[src/rtl/alu_pkg.sv]
// Shared ALU definitions: op codes, R-type funct codes, field positions.
// Imported by the instruction encoder and by the ALU-control decoder.
package alu_pkg;

    localparam logic [3:0] OP_AND  = 4'b0000;
    localparam logic [3:0] OP_OR   = 4'b0001;
    localparam logic [3:0] OP_XOR  = 4'b0011;
    localparam logic [3:0] OP_NOR  = 4'b0100;
    localparam logic [3:0] OP_ADD  = 4'b0101;
    localparam logic [3:0] OP_SUB  = 4'b0110;
    localparam logic [3:0] OP_SLTU = 4'b0111;
    localparam logic [3:0] OP_SLT  = 4'b1000;
    localparam logic [3:0] OP_SLL  = 4'b1001;
    localparam logic [3:0] OP_SRL  = 4'b1010;
    localparam logic [3:0] OP_SRA  = 4'b1011;

    localparam logic [5:0] F_ADD  = 6'b100000;
    localparam logic [5:0] F_SUB  = 6'b100010;
    localparam logic [5:0] F_AND  = 6'b100100;
    localparam logic [5:0] F_OR   = 6'b100101;
    localparam logic [5:0] F_XOR  = 6'b100110;
    localparam logic [5:0] F_NOR  = 6'b100111;
    localparam logic [5:0] F_SLT  = 6'b101010;
    localparam logic [5:0] F_SLTU = 6'b101011;
    localparam logic [5:0] F_SLL  = 6'b000000;
    localparam logic [5:0] F_SLLV = 6'b000100;
    localparam logic [5:0] F_SRL  = 6'b000010;
    localparam logic [5:0] F_SRLV = 6'b000110;
    localparam logic [5:0] F_SRA  = 6'b000011;
    localparam logic [5:0] F_SRAV = 6'b000111;

    localparam int OPC_LSB = 26;
    localparam int RS_LSB  = 21;
    localparam int RT_LSB  = 16;
    localparam int RD_LSB  = 11;
    localparam int SH_LSB  = 6;
    localparam int FN_LSB  = 0;

    typedef enum logic [2:0] {
        S_IDLE,
        S_ENC,
        S_WRITE,
        S_FULL,
        S_ERR
    } enc_state_e;

    function automatic logic is_shift(input logic [3:0] op);
        return (op == OP_SLL) || (op == OP_SRL) || (op == OP_SRA);
    endfunction

endpackage

[src/rtl/alu_instr_encoder_if.sv]
// Request handshake + instruction-memory write bus of the encoder.
// master: request source / memory side; slave: the encoder.
interface alu_instr_encoder_if #(
    parameter int ADDR_W = 8
);
    logic              req_valid;
    logic              req_ready;
    logic [3:0]        req_op;
    logic              req_var;
    logic [4:0]        req_rs;
    logic [4:0]        req_rt;
    logic [4:0]        req_rd;
    logic [4:0]        req_shamt;
    logic              clear;
    logic              imem_we;
    logic [ADDR_W-1:0] imem_addr;
    logic [31:0]       imem_wdata;
    logic [ADDR_W:0]   words_written;
    logic              full;
    logic              err;
    logic              chk_fail;

    modport master (
        output req_valid, req_op, req_var,
        output req_rs, req_rt, req_rd, req_shamt,
        output clear,
        input  req_ready, imem_we, imem_addr,
        input  imem_wdata, words_written,
        input  full, err, chk_fail
    );

    modport slave (
        input  req_valid, req_op, req_var,
        input  req_rs, req_rt, req_rd, req_shamt,
        input  clear,
        output req_ready, imem_we, imem_addr,
        output imem_wdata, words_written,
        output full, err, chk_fail
    );

endinterface

[src/rtl/alu_ctrl_decoder.sv]
// ALU-control decoder: R-type funct back to the ALU op code.
// Ports: i_funct in; o_op, o_valid out.
module alu_ctrl_decoder
    import alu_pkg::*;
(
    input  logic [5:0] i_funct,
    output logic [3:0] o_op,
    output logic       o_valid
);

    always_comb begin
        o_op    = '0;
        o_valid = 1'b1;
        unique case (i_funct)
            F_AND:          o_op = OP_AND;
            F_OR:           o_op = OP_OR;
            F_XOR:          o_op = OP_XOR;
            F_NOR:          o_op = OP_NOR;
            F_ADD:          o_op = OP_ADD;
            F_SUB:          o_op = OP_SUB;
            F_SLTU:         o_op = OP_SLTU;
            F_SLT:          o_op = OP_SLT;
            F_SLL, F_SLLV:  o_op = OP_SLL;
            F_SRL, F_SRLV:  o_op = OP_SRL;
            F_SRA, F_SRAV:  o_op = OP_SRA;
            default:        o_valid = 1'b0;
        endcase
    end

endmodule

[src/rtl/alu_funct_encoder.sv]
// Maps an ALU op (+ variable-shift select) to the R-type funct field.
// Ports: i_op, i_var in; o_funct, o_supported out.
module alu_funct_encoder
    import alu_pkg::*;
(
    input  logic [3:0] i_op,
    input  logic       i_var,
    output logic [5:0] o_funct,
    output logic       o_supported
);

    always_comb begin
        o_funct     = '0;
        o_supported = 1'b1;
        unique case (i_op)
            OP_AND:  o_funct = F_AND;
            OP_OR:   o_funct = F_OR;
            OP_XOR:  o_funct = F_XOR;
            OP_NOR:  o_funct = F_NOR;
            OP_ADD:  o_funct = F_ADD;
            OP_SUB:  o_funct = F_SUB;
            OP_SLTU: o_funct = F_SLTU;
            OP_SLT:  o_funct = F_SLT;
            OP_SLL:  o_funct = i_var ? F_SLLV : F_SLL;
            OP_SRL:  o_funct = i_var ? F_SRLV : F_SRL;
            OP_SRA:  o_funct = i_var ? F_SRAV : F_SRA;
            default: o_supported = 1'b0;
        endcase
    end

endmodule

[src/rtl/alu_instr_encoder.sv]
// Builds MIPS R-type words from ALU requests and streams them into imem.
// Ports: clk, rst (async, active high); bus = request + imem write side.
// Optional: ENC_ROUNDTRIP_CHECK_EN adds a funct->op decoder self-check
// driving the sticky chk_fail flag; otherwise chk_fail is tied low.
module alu_instr_encoder
    import alu_pkg::*;
#(
    parameter int ADDR_W    = 8,
    parameter int DEPTH     = 256,
    parameter int BASE_ADDR = 0
) (
    input  logic                clk,
    input  logic                rst,
    alu_instr_encoder_if.slave  bus
);

    localparam logic [ADDR_W:0]   L_DEPTH = (ADDR_W+1)'(DEPTH);
    localparam logic [ADDR_W-1:0] L_BASE  = ADDR_W'(BASE_ADDR);

    enc_state_e        r_state;
    enc_state_e        w_next;
    logic [3:0]        r_op;
    logic              r_var;
    logic [4:0]        r_rs;
    logic [4:0]        r_rt;
    logic [4:0]        r_rd;
    logic [4:0]        r_shamt;
    logic [31:0]       r_wdata;
    logic [ADDR_W-1:0] r_addr;
    logic [ADDR_W:0]   r_count;

    logic              w_ready;
    logic              w_accept;
    logic              w_last;
    logic              w_shift;
    logic [5:0]        w_funct;
    logic              w_sup;
    logic [4:0]        w_rs_f;
    logic [4:0]        w_sh_f;
    logic [31:0]       w_word;

    // rst is folded in so ready reads 0 while reset is held
    assign w_ready  = (r_state == S_IDLE) && !bus.clear && !rst;
    assign w_accept = bus.req_valid && w_ready;
    assign w_last   = (r_count + 1'b1) == L_DEPTH;
    assign w_shift  = is_shift(r_op);

    alu_funct_encoder u_funct (
        .i_op        (r_op),
        .i_var       (r_var),
        .o_funct     (w_funct),
        .o_supported (w_sup)
    );

    // fixed shifts drop rs, everything else drops shamt
    always_comb begin
        w_rs_f = (w_shift && !r_var) ? 5'd0 : r_rs;
        w_sh_f = (w_shift && !r_var) ? r_shamt : 5'd0;
        w_word = '0;
        w_word[RS_LSB +: 5] = w_rs_f;
        w_word[RT_LSB +: 5] = r_rt;
        w_word[RD_LSB +: 5] = r_rd;
        w_word[SH_LSB +: 5] = w_sh_f;
        w_word[FN_LSB +: 6] = w_funct;
    end

    always_ff @(posedge clk or posedge rst) begin
        if (rst) begin
            r_state <= S_IDLE;
        end else begin
            r_state <= w_next;
        end
    end

    always_comb begin
        w_next = r_state;
        unique case (r_state)
            S_IDLE:  if (w_accept) w_next = S_ENC;
            S_ENC:   w_next = w_sup ? S_WRITE : S_ERR;
            S_WRITE: w_next = w_last ? S_FULL : S_IDLE;
            S_ERR:   w_next = S_IDLE;
            S_FULL:  w_next = S_FULL;
            default: w_next = S_IDLE;
        endcase
        if (bus.clear) w_next = S_IDLE;
    end

    always_ff @(posedge clk or posedge rst) begin
        if (rst) begin
            r_op    <= '0;
            r_var   <= 1'b0;
            r_rs    <= '0;
            r_rt    <= '0;
            r_rd    <= '0;
            r_shamt <= '0;
            r_wdata <= '0;
            r_addr  <= L_BASE;
            r_count <= '0;
        end else begin
            if (w_accept) begin
                r_op    <= bus.req_op;
                r_var   <= bus.req_var;
                r_rs    <= bus.req_rs;
                r_rt    <= bus.req_rt;
                r_rd    <= bus.req_rd;
                r_shamt <= bus.req_shamt;
            end
            if (r_state == S_ENC && !bus.clear) begin
                r_wdata <= w_word;
            end
            if (bus.clear) begin
                r_addr  <= L_BASE;
                r_count <= '0;
            end else if (r_state == S_WRITE) begin
                r_addr  <= r_addr + 1'b1;
                r_count <= r_count + 1'b1;
            end
        end
    end

    // clear in the WRITE cycle cancels the strobe
    assign bus.imem_we       = (r_state == S_WRITE) && !bus.clear;
    assign bus.req_ready     = w_ready;
    assign bus.imem_addr     = r_addr;
    assign bus.imem_wdata    = r_wdata;
    assign bus.words_written = r_count;
    assign bus.full          = (r_state == S_FULL);
    assign bus.err           = (r_state == S_ERR);

`ifdef ENC_ROUNDTRIP_CHECK_EN
    logic [3:0] w_dec_op;
    logic       w_dec_ok;
    logic       r_chk_fail;

    alu_ctrl_decoder u_dec (
        .i_funct (w_funct),
        .o_op    (w_dec_op),
        .o_valid (w_dec_ok)
    );

    always_ff @(posedge clk or posedge rst) begin
        if (rst) begin
            r_chk_fail <= 1'b0;
        end else if (bus.clear) begin
            r_chk_fail <= 1'b0;
        end else if (r_state == S_ENC && w_sup &&
                     (!w_dec_ok || w_dec_op != r_op)) begin
            r_chk_fail <= 1'b1;
        end
    end

    assign bus.chk_fail = r_chk_fail;
`else
    assign bus.chk_fail = 1'b0;
`endif

endmodule

[src/flat_wrapper.sv]
// flat-port wrapper written by rule: the top's interface ports become plain ports
module alu_instr_encoder_flat import alu_pkg::*;
#(
    parameter int ADDR_W    = 8,
    parameter int DEPTH     = 256,
    parameter int BASE_ADDR = 0
)
  (clk, rst, bus_req_valid, bus_req_op, bus_req_var, bus_req_rs, bus_req_rt, bus_req_rd, bus_req_shamt, bus_clear, bus_req_ready, bus_imem_we, bus_imem_addr, bus_imem_wdata, bus_words_written, bus_full, bus_err, bus_chk_fail);
  alu_instr_encoder_if #(.ADDR_W(ADDR_W)) bus_i ();
  input  logic clk;
  input  logic rst;
  input wire logic [$bits(bus_i.req_valid)-1:0] bus_req_valid;
  input wire logic [$bits(bus_i.req_op)-1:0] bus_req_op;
  input wire logic [$bits(bus_i.req_var)-1:0] bus_req_var;
  input wire logic [$bits(bus_i.req_rs)-1:0] bus_req_rs;
  input wire logic [$bits(bus_i.req_rt)-1:0] bus_req_rt;
  input wire logic [$bits(bus_i.req_rd)-1:0] bus_req_rd;
  input wire logic [$bits(bus_i.req_shamt)-1:0] bus_req_shamt;
  input wire logic [$bits(bus_i.clear)-1:0] bus_clear;
  output wire logic [$bits(bus_i.req_ready)-1:0] bus_req_ready;
  output wire logic [$bits(bus_i.imem_we)-1:0] bus_imem_we;
  output wire logic [$bits(bus_i.imem_addr)-1:0] bus_imem_addr;
  output wire logic [$bits(bus_i.imem_wdata)-1:0] bus_imem_wdata;
  output wire logic [$bits(bus_i.words_written)-1:0] bus_words_written;
  output wire logic [$bits(bus_i.full)-1:0] bus_full;
  output wire logic [$bits(bus_i.err)-1:0] bus_err;
  output wire logic [$bits(bus_i.chk_fail)-1:0] bus_chk_fail;
  assign bus_i.req_valid = bus_req_valid;
  assign bus_i.req_op = bus_req_op;
  assign bus_i.req_var = bus_req_var;
  assign bus_i.req_rs = bus_req_rs;
  assign bus_i.req_rt = bus_req_rt;
  assign bus_i.req_rd = bus_req_rd;
  assign bus_i.req_shamt = bus_req_shamt;
  assign bus_i.clear = bus_clear;
  assign bus_req_ready = bus_i.req_ready;
  assign bus_imem_we = bus_i.imem_we;
  assign bus_imem_addr = bus_i.imem_addr;
  assign bus_imem_wdata = bus_i.imem_wdata;
  assign bus_words_written = bus_i.words_written;
  assign bus_full = bus_i.full;
  assign bus_err = bus_i.err;
  assign bus_chk_fail = bus_i.chk_fail;
  alu_instr_encoder #(.ADDR_W(ADDR_W), .DEPTH(DEPTH), .BASE_ADDR(BASE_ADDR)) u_core (.clk(clk), .rst(rst), .bus(bus_i));
endmodule
[config.mk]
export PLATFORM = asap7
export DESIGN_NAME = alu_instr_encoder_flat
export DESIGN_NICKNAME = d
export VERILOG_FILES = /design/src/rtl/alu_pkg.sv /design/src/rtl/alu_instr_encoder_if.sv /design/src/rtl/alu_ctrl_decoder.sv /design/src/rtl/alu_funct_encoder.sv /design/src/rtl/alu_instr_encoder.sv /design/src/flat_wrapper.sv
export SDC_FILE = /design/constraint.sdc
export NUM_CORES = 1
export LEC_CHECK = 0
export BUFFER_PORTS_ARGS = -buffer_cell BUFx3_ASAP7_75t_R
export CAP_MARGIN = 40
export CORE_UTILIZATION = 55
export CORNER = BC
export CTS_BUF_LIST = BUFx8_ASAP7_75t_R
export CTS_CLUSTER_DIAMETER = 40
export DETAILED_ROUTE_END_ITERATION = 16
export GPL_ROUTABILITY_DRIVEN = 0
export PLACE_DENSITY_LB_ADDON = 0.25
export SKIP_LAST_GASP = 1
export SYNTH_ARGS = -nofsm -noshare
export SYNTH_HDL_FRONTEND = slang
export SYNTH_HIERARCHICAL = 1
export SYNTH_MINIMUM_KEEP_SIZE = 0
export SYNTH_SLANG_ARGS = --single-unit
[constraint.sdc]
# times in ps, capacitances in fF
create_clock -name clk -period 210 [get_ports clk]
set_input_delay 10.5 -clock clk [delete_from_list [all_inputs] [get_ports clk]]
set_output_delay 10.5 -clock clk [all_outputs]
set_load 2 [all_outputs]
==> results of run 1 <==
## final cells by class
cell class	instances	area, um^2
Inverter	60	2.654
Tap cell	70	2.041
Timing Repair Buffer	135	11.17
Fill cell	455	23.01
Tie cell	79	3.455
Sequential cell	71	26.91
Clock buffer	10	1.750
Multi-Input combinational cell	184	18.91
Clock inverter	6	0.4228
## through the flow
stage	util, %	hold WS, ps
detailed placement	67.93	26.05
CTS	74.53	2.846
global placement	67.93	25.93
floorplan	-	15.38
global route	74.53	2.734
finish	74.53	3.837
## timing repair
item / 4_1_cts / 5_1_grt
setup endpoints to repair: 0 / 0
hold buffers: 52 / 0
hold endpoints to repair: 50 / 0
## registers in the layout, summed over array words and instances (netlist names)
signal and count:
u_core/r_rt 5, u_core/r_rd 5, u_core/bus.imem_addr 8, u_core/r_op 4, u_core/r_rs 5, u_core/r_state 3
u_core/bus.imem_wdata 26, u_core/r_var 1, u_core/bus.words_written 9, u_core/r_shamt 5
## cell usage in the layout, fill, tap and decap left out, types with 10 or more instances in the layout
| cell type | count |
|---|---|
| BUFx3 | 81 |
| DFFASRHQNx1 | 71 |
| TIEHIx1 | 71 |
| INVx1 | 58 |
| BUFx2 | 52 |
| OA21x2 | 44 |
| NAND2x1 | 40 |
| OR2x2 | 12 |
| AND2x2 | 12 |
| AND3x1 | 11 |
| BUFx8 | 10 |
| OAI22x1 | 10 |
## power by group through the flow
stage	sequential (uW)	clock, uW	combinational, uW
after detailed placement	689	0	519
after floorplan	681	0	360
final	681	421	543
after global routing	687	437	568
after global placement	688	0	511
after CTS	680	423	543
## cell families after synthesis
kind of cell,synth area share (%)
AO/OA/AOI/OAI,14.84
XOR/XNOR,3.523
buffers and inverters,9.711
flip-flops,52.88
other,0.2578
AND/OR/NAND/NOR,18.79
## worst min-delay path by stage
| stage | endpoint | start | cells past startpoint |
|---|---|---|---|
| global placement | u_core/r_shamt[2] | bus_req_shamt[2] | 2 |
| floorplan | u_core/r_rd[4] | bus_req_rd[4] | 1 |
| CTS | u_core/r_state[0] | bus_clear | 4 |
| global route | u_core/r_state[0] | bus_clear | 4 |
| finish | u_core/r_state[0] | bus_clear | 4 |
| detailed placement | u_core/r_shamt[2] | bus_req_shamt[2] | 2 |
## metal layers
metal,part of all wire [%],vias up,global-route usage (%)
M1,-,1394,-
M5,4.5,0,3.092
M3,50,228,17.79
M4,10,53,3.725
M2,36,1993,18.99
M7,0,-,0
M6,0,0,0
## critical path: stages (launching register included)
cell,delay [ps]
DFFASRHQNx1,53
INVx1,20
OR5x1,36
BUFx6f,26
NAND2x1,16
OA21x2,17
==> flow_metrics.py, run 1 <==
metrics = {
    "outcome": {
        "status": "finished, final reports clean",
    },
    "setup_path": {
        "reg2reg_from": "u_core/r_state[1]",
        "cp-endpoint": "u_core/r_rs[3]",
        "cp_max_fo": 38,
        "worstReg2RegEnd": "u_core/r_rs[3]",
        "arrival_ps": 219,
        "cp-start-kind": "flop",
        "critical_path_class": "reg2reg",
        "r2r_cells": 5,
        "critPathRequiredTime_ps": 236,
        "startpoint": "u_core/r_state[1]",
        "reg2reg_slack_ps": 17,
        "setup.worst_path.end_class": "flop",
    },
    "place": {
        "dpl-instance-area_um2": 61.35,
        "dp.cells": 547,
        "hpwl_um": 673,
        "io_buffers": 75,
        "place_ws_ps": 25.39,
    },
    "worst_hold_path": {
        "hold_class": "in2reg",
    },
    "routing": {
        "detail_route.vias_per_cell": 5.964,
        "drt_first_pass_iters": 4,
        "avgRoutedWirePerCell_um": 1.548,
        "wl_m4_um": 95,
        "drc": 0,
        "wl_um": 952,
        "ant_nets": 0,
        "m2_length_um": 340,
        "drtIter0Drc": 78,
        "vias": 3668,
        "route.m3.wl_um": 472,
    },
    "timing": {
        "report.final.slew_viol_count": 0,
        "grt_setup_unrepaired": "false",
        "fin_setup_tns_ps": 0,
        "hold_viol": 0,
        "clock.fmax_mhz": 5188,
        "final-setup-viol-count": 0,
        "period_share_pct": 91.78,
        "skew_ps": 1.920,
        "tightest_slew_ps": 85.46,
        "fin_ws_ps": 17.26,
        "slew_headroom_pct": 73.30,
        "fin_crit_ps": 192.7,
    },
    "finish": {
        "antennaDiodeCount": 0,
        "area_delta_synth_final_pct": 32.25,
        "drive_above_1_share_pct": 43.85,
        "final-instance-count-excl-fill": 615,
        "nets": 569,
        "final_area_um2": 67.32,
    },
    "power": {
        "p_sw_share_pct": 31.74,
        "combPwrFrac_pct": 33.0,
        "power_density_nw_per_um2": 24430,
        "p_sw_uw": 522.1,
        "finalPower_uw": 1645,
        "vdd_ir_drop_max_uv": 6689,
        "internal_power_uw": 1123,
        "p_clk_share_pct": 25.6,
        "power_leakage_uw": 0.03415,
        "seqPwrFrac_pct": 41.4,
    },
    "die": {
        "ios": 83,
        "start_util_pct": 56.35,
        "die-area_um2": 135.0,
        "die_y_um": 11.62,
        "chipWidth_um": 11.62,
        "rows": 35,
        "coreArea_um2": 90.32,
    },
    "logic_synthesis": {
        "synth-seq-cells": 71,
        "synthCells": 342,
        "synth.cell_area_um2": 50.90,
        "post_synth.cell_area_avg_um2": 0.1488,
        "yosysMostFrequentCell": "DFFASRHQNx1",
        "ys_types": 30,
        "yosysWarnings": 34,
        "yosys.area.top_type": "DFFASRHQNx1",
        "synth_area_leaders": "DFFASRHQNx1 (53%), OA21x2 (8.8%), NAND2x1 (6.9%)",
        "async_flop_share_pct": 100.0,
        "yosysTopAreaCellShare_pct": 52.88,
        "synth_ff_type": "DFFASRHQNx1",
        "ys_seq_area_share_pct": 52.88,
        "synth.top_cells.by_count": "DFFASRHQNx1 (71), INVx1 (59), OA21x2 (44)",
    },
    "clocking": {
        "clock_path_buffers": 2,
        "clkSinkCount": 71,
        "clk_pin_slew_ps": 12,
        "cts-root-buf": "BUFx8",
        "clk_latency_ps": 39,
        "ctsResizeCount": 0,
        "cts_buffers": 9,
        "post-cts-setup-buffers": 0,
        "cts_tree": "done",
        "htreeDepth": 3,
    },
    "global_route": {
        "grt_max_degree": 40,
        "first_global_vias": 3547,
        "track_usage_pct": 8.850,
        "grt_pass1_wl_um": 1584,
        "overflow": 0,
    },
    "job": {
        "timing.max_cap.violations": 0,
    },
}
Power figures use the tool's default switching activity.
==> inputs of run 2 (changes only) <==
--- a/config.mk
+++ b/config.mk
@@ -7,7 +7,8 @@
 export LEC_CHECK = 0
 export BUFFER_PORTS_ARGS = -buffer_cell BUFx3_ASAP7_75t_R
 export CAP_MARGIN = 40
-export CORE_UTILIZATION = 55
+export CORE_ASPECT_RATIO = 1.2
+export CORE_UTILIZATION = 46
 export CORNER = BC
 export CTS_BUF_LIST = BUFx8_ASAP7_75t_R
 export CTS_CLUSTER_DIAMETER = 40
==> run 2 against run 1 <==
Net effect: sequential power is essentially flat; register-to-register slack got worse by 5 ps; worst hold slack improved by 1.3 ps; largest power group unchanged; power rose by 0.19%; largest cell class unchanged; utilization fell by 12 points; count of clock-buffer cells in the layout is 2 higher.
==> flow_metrics.py, run 2 (synthesized netlist as in run 1, its figures left out) <==
metrics = {
    "place": {
        "io_buffers": 75,
        "place_ws_ps": 17.48,
        "dpl-instance-area_um2": 61.94,
        "hpwl_um": 664.7,
    },
    "clocking": {
        "clkSinkCount": 71,
        "cts-root-buf": "BUFx8",
        "cts_tree": "done",
        "clk_pin_slew_ps": 11,
        "htreeDepth": 3,
        "cts_buffers": 9,
        "post-cts-setup-buffers": 0,
        "clock_path_buffers": 2,
        "ctsResizeCount": 0,
        "clk_latency_ps": 39,
        "cts_hold_buf": 53,
    },
    "routing": {
        "drc": 0,
        "avgRoutedWirePerCell_um": 1.463,
        "vias": 3584,
        "wl_m4_um": 81,
        "route.m3.wl_um": 448,
        "detail_route.vias_per_cell": 5.698,
        "ant_nets": 0,
        "drtIter0Drc": 112,
        "wl_um": 920,
        "m2_length_um": 346,
        "drt_first_pass_iters": 3,
    },
    "power": {
        "p_sw_share_pct": 29.90,
        "p_sw_uw": 492.8,
        "seqPwrFrac_pct": 41.2,
        "power_density_nw_per_um2": 24250,
        "power_leakage_uw": 0.03445,
        "vdd_ir_drop_max_uv": 8676,
        "p_clk_share_pct": 26.1,
        "internal_power_uw": 1155,
        "combPwrFrac_pct": 32.7,
    },
    "timing": {
        "fin_setup_tns_ps": 0,
        "slew_headroom_pct": 74.58,
        "report.final.slew_viol_count": 0,
        "clock.fmax_mhz": 5070,
        "final-setup-viol-count": 0,
        "period_share_pct": 93.93,
        "tightest_slew_ps": 81.36,
        "hold_viol": 0,
        "fin_crit_ps": 197.3,
        "skew_ps": 1.918,
        "holdWs_ps": 5.125,
        "grt_setup_unrepaired": "false",
        "fin_ws_ps": 12.75,
    },
    "finish": {
        "layout_common_cells": "BUFx3 (83), DFFASRHQNx1 (71), TIEHIx1 (71), INVx1 (58), BUFx2 (53)",
        "final_area_um2": 67.96,
        "area_delta_synth_final_pct": 33.51,
        "largest_reg_flops": 26,
        "nets": 572,
        "final_common_cell": "BUFx3",
        "antennaDiodeCount": 0,
        "drive_above_1_share_pct": 43.85,
    },
    "setup_path": {
        "cp_slowest_cell": "DFFASRHQNx1",
        "startpoint": "u_core/r_state[2]",
        "path_cells": "NAND2x2 -> OR5x1 -> BUFx3 -> NAND2x1 -> OA21x2",
        "cp-start-kind": "flop",
        "setup.worst_path.end_class": "flop",
        "crit_path_max_incr_delay_ps": 57,
        "reg2reg_from": "u_core/r_state[2]",
        "critPathRequiredTime_ps": 236,
        "critical_path_class": "reg2reg",
        "arrival_ps": 223,
        "cp_max_fo": 21,
    },
    "worst_hold_path": {
        "worstHoldStart": "bus_clear",
        "hold_class": "in2reg",
    },
    "global_route": {
        "track_usage_pct": 7.604,
        "grt_pass1_wl_um": 1577,
        "first_global_vias": 3488,
        "grt_max_degree": 36,
        "overflow": 0,
    },
    "die": {
        "die-area_um2": 156.9,
        "chipWidth_um": 11.60,
        "die_y_um": 13.52,
        "rows": 42,
        "start_util_pct": 46.96,
        "coreArea_um2": 108.4,
        "ios": 83,
    },
    "outcome": {
        "status": "finished, final reports clean",
    },
    "job": {
        "timing.max_cap.violations": 0,
    },
}
run 2: layout make-up:
class	instances	area (um^2)
clock buffer	12	2.100
clock inverter	1	0.05832
fill	624	40.43
inverter	60	2.654
multi-input combinational	184	18.91
sequential	71	26.91
tap	84	2.449
tie	79	3.455
timing repair buffer	138	11.42
run 2: path summary, 6_finish.rpt:
check / endpoint / slack (ps) / depth (start not counted)
worst max-delay path: u_core/r_rs[3] / 13 / 5
worst min-delay path: u_core/r_state[0] / 5 / 4
worst max register to register: u_core/r_rs[3] / 13 / 5
worst min register to register: u_core/bus.imem_wdata[23] / 39 / 1
max in group asynchronous: u_core/r_shamt[1] / 134 / 5
min in group asynchronous: u_core/bus.words_written[7] / 8 / 4
run 2: layer usage:
metal | vias to the layer above | share of wire [%] | global-route usage [%]
M1 | 1398 | - | -
M2 | 1948 | 38 | 16.40
M3 | 189 | 49 | 15.06
M4 | 49 | 8.8 | 2.625
M5 | 0 | 4.8 | 3.443
M6 | 0 | 0 | 0
M7 | - | 0 | 0
run 2: through the flow:
stage | power, uW | std cells | util, %
final | 1648 | 629 | 62.70
after global routing | 1703 | 629 | 62.70
after CTS | 1655 | 629 | 62.70
after detailed placement | 1206 | 563 | 57.14
after global placement | 1202 | 563 | 57.14
after floorplan | 1041 | 418 | -
run 2: worst max-delay path, delay by kind of cell, from the launching register on:
| kind | cells | cell delay [ps] |
|---|---|---|
| simple gates | 3 | 69 |
| flops | 1 | 57 |
| buf+inv | 1 | 35 |
| compound gates | 1 | 17 |
run 2: power by group through the flow:
stage | registers [uW] | clock network (uW) | logic [uW]
after CTS | 679 | 434 | 542
after global routing | 685 | 451 | 566
final | 679 | 430 | 539
after detailed placement | 687 | 0 | 519
after floorplan | 681 | 0 | 360
after global placement | 687 | 0 | 515
==> inputs of run 3 (changes only) <==
--- a/config.mk
+++ b/config.mk
@@ -7,7 +7,7 @@
 export LEC_CHECK = 0
 export BUFFER_PORTS_ARGS = -buffer_cell BUFx3_ASAP7_75t_R
 export CAP_MARGIN = 40
-export CORE_ASPECT_RATIO = 1.2
+export CORE_ASPECT_RATIO = 1.1
 export CORE_UTILIZATION = 46
 export CORNER = BC
 export CTS_BUF_LIST = BUFx8_ASAP7_75t_R
@@ -18,6 +18,4 @@
 export SKIP_LAST_GASP = 1
 export SYNTH_ARGS = -nofsm -noshare
 export SYNTH_HDL_FRONTEND = slang
-export SYNTH_HIERARCHICAL = 1
-export SYNTH_MINIMUM_KEEP_SIZE = 0
 export SYNTH_SLANG_ARGS = --single-unit
==> constraint.sdc (replaced) <==
# times in ps, capacitances in fF
create_clock -name clk -period 260 [get_ports clk]
set_input_delay 13 -clock clk [delete_from_list [all_inputs] [get_ports clk]]
set_output_delay 13 -clock clk [all_outputs]
set_load 2 [all_outputs]
==> run 3 against run 2 <==
Net effect: power down 22%; worst setup slack improved by 29 ps; synthesized cell count down 0.29%; fmax down 9.6%; routed wire length is 2.3% higher; die area down 0.31%; non-clock buffer count shrank 5; worst hold slack about the same; area after synthesis decreased by 0.29%; utilization fell by 0.46 points; critical endpoint is now u_core.r_rd[4]; largest power group unchanged.
==> flow_metrics.py, run 3 <==
metrics = {
    "clocking": {
        "clock_path_buffers": 2,
        "cts_buffers": 9,
        "cts-root-buf": "BUFx8",
        "ctsResizeCount": 0,
        "clk_latency_ps": 41,
        "clkSinkCount": 70,
        "cts_tree": "done",
        "htreeDepth": 3,
        "clk_pin_slew_ps": 12,
    },
    "power": {
        "power_density_nw_per_um2": 19240,
        "finalPower_uw": 1285,
        "vdd_ir_drop_max_uv": 6536,
        "power_leakage_uw": 0.03320,
    },
    "place": {
        "io_buffers": 74,
        "dpl-instance-area_um2": 60.70,
        "hpwl_um": 661.3,
        "dp.cells": 549,
    },
    "timing": {
        "fin_crit_ps": 218.1,
        "tightest_slew_ps": 96.58,
        "fin_setup_tns_ps": 0,
        "final-setup-viol-count": 0,
        "skew_ps": 2.629,
        "slew_headroom_pct": 69.82,
        "period_share_pct": 83.89,
        "hold_viol": 0,
        "report.final.slew_viol_count": 0,
        "clock.fmax_mhz": 4585,
        "grt_setup_unrepaired": "false",
    },
    "setup_path": {
        "cp-start-kind": "flop",
        "cp_max_fo": 28,
        "critical_path_class": "reg2reg",
        "arrival_ps": 245,
        "setup.worst_path.end_class": "flop",
        "critPathRequiredTime_ps": 287,
    },
    "logic_synthesis": {
        "synthCells": 341,
        "synth.cell_area_um2": 50.75,
        "synth_area_leaders": "DFFASRHQNx1 (52%), OA21x2 (8.0%), NAND2x1 (6.9%)",
        "post_synth.cell_area_avg_um2": 0.1488,
        "yosysMostFrequentCell": "DFFASRHQNx1",
        "synth-seq-cells": 70,
        "synth.top_cells.by_count": "DFFASRHQNx1 (70), INVx1 (55), NAND2x1 (40), OA21x2 (40), OR3x1 (20)",
        "yosysTopAreaCellShare_pct": 52.28,
        "ys_types": 30,
        "ys_seq_area_share_pct": 52.28,
        "yosys.area.top_type": "DFFASRHQNx1",
        "async_flop_share_pct": 100.0,
        "synth_ff_type": "DFFASRHQNx1",
        "yosysWarnings": 1,
    },
    "die": {
        "rows": 40,
        "die-area_um2": 156.4,
        "coreArea_um2": 107.3,
        "chipWidth_um": 12.02,
        "die_y_um": 13.02,
        "start_util_pct": 47.30,
        "ios": 83,
    },
    "routing": {
        "drt_first_pass_iters": 4,
        "route.m3.wl_um": 454,
        "m2_length_um": 363,
        "wl_m4_um": 80,
        "drtIter0Drc": 118,
        "ant_nets": 0,
        "avgRoutedWirePerCell_um": 1.523,
        "vias": 3595,
        "detail_route.vias_per_cell": 5.817,
        "drc": 0,
        "wl_um": 941,
    },
    "finish": {
        "antennaDiodeCount": 0,
        "layout_common_cells": "BUFx3 (78), DFFASRHQNx1 (70), TIEHIx1 (70), INVx1 (56), BUFx2 (53)",
        "seq_area_um2": 26.54,
        "nets": 562,
        "final-instance-count-excl-fill": 618,
        "fillers": 565,
        "final_common_cell": "BUFx3",
        "area_delta_synth_final_pct": 31.60,
        "largest_reg_flops": 25,
        "final_area_um2": 66.79,
        "multi_input_comb_area_um2": 18.82,
        "drive_above_1_share_pct": 39.78,
    },
    "global_route": {
        "grt_max_degree": 44,
        "track_usage_pct": 7.735,
        "overflow": 0,
        "grt_pass1_wl_um": 1561,
        "first_global_vias": 3485,
    },
    "worst_hold_path": {
        "hold_class": "in2async",
    },
    "outcome": {
        "status": "finished, final reports clean",
    },
    "job": {
        "timing.max_cap.violations": 0,
    },
}
==> run 3: changes by cell type after synthesis, sizes merged, moves of 3 or more <==
cell   previous run  this run
OAI21             5        18
OAI22            10         0
OR3              10        20
OR2              12         4
OR4               6        12
BUF              24        28
INV              60        56
OA21             44        40
NOR2              5         2
OA211             4         1
==> run 3: cell type report <==
type                            count  area share (%)
Inverter                           56           3.711
Sequential cell                    70           39.73
Tap cell                           80           3.493
Tie cell                           78           5.108
Clock inverter                      5          0.4584
Clock buffer                       11           2.881
Multi-Input combinational cell    185           28.18
Timing Repair Buffer              133           16.44
==> run 3: timing repair <==
action | 4_1_cts | 5_1_grt
setup buffers | 0 | 0
hold buffers | 53 | 0
endpoints found under the hold margin | 53 | 0
==> run 3: logic make-up after synthesis <==
family | synth area share (%)
buffers and inverters | 10.46
xor gates and xnor gates | 2.873
other | 0.1724
DFF | 52.28
AOI/OAI and AO/OA | 14.82
and+or+nand+nor | 19.39
==> run 3: metal layers <==
layer  share of wire (%)  vias up  track usage, %
M6                     0        0               0
M1                     -     1393               -
M3                    48      195           14.68
M7                     0        -               0
M4                   8.5       47           2.866
M2                    39     1960           17.17
M5                   4.4        0           3.618
==> run 3: stage by stage <==
step                      setup WS, ps  util, %  hold WS [ps]
after floorplan                  82.45        -         7.578
after global placement           52.70    56.56         25.17
after detailed placement         49.17    56.56         24.94
after CTS                        47.30    62.24         4.731
after global routing             36.33    62.24         6.369
final                            41.89    62.24         5.136
==> run 3: worst paths after layout <==
path,from,to,slack [ps],depth (start not counted)
setup / recovery,u_core.r_state[0],u_core.r_rd[4],42,5
hold reg to reg,u_core.bus.imem_wdata[23],u_core.bus.imem_wdata[23],38,1
max in group asynchronous,rst,u_core.r_shamt[3],188,4
setup reg to reg,u_core.r_state[0],u_core.r_rd[4],42,5
hold / removal,rst,u_core.bus.words_written[0],5,3
min in group clk,bus_clear,u_core.r_state[1],6,4
==> run 3: where the power goes <==
part / switching, uW / total (uW) / internal (uW) / leakage (uW)
Combinational: 175 / 391 / 216 / 0.0233
Clock: 150 / 348 / 198 / 0.00185
Sequential: 75.1 / 546 / 471 / 0.00805
Total: 400 / 1290 / 885 / 0.0332
==> run 3: critical path, stage by stage, from the launching register on <==
cell and delay (ps):
DFFASRHQNx1 62, NAND2x2 25, OR5x1 40, BUFx3 34
NAND2x1 19, OA21x2 18
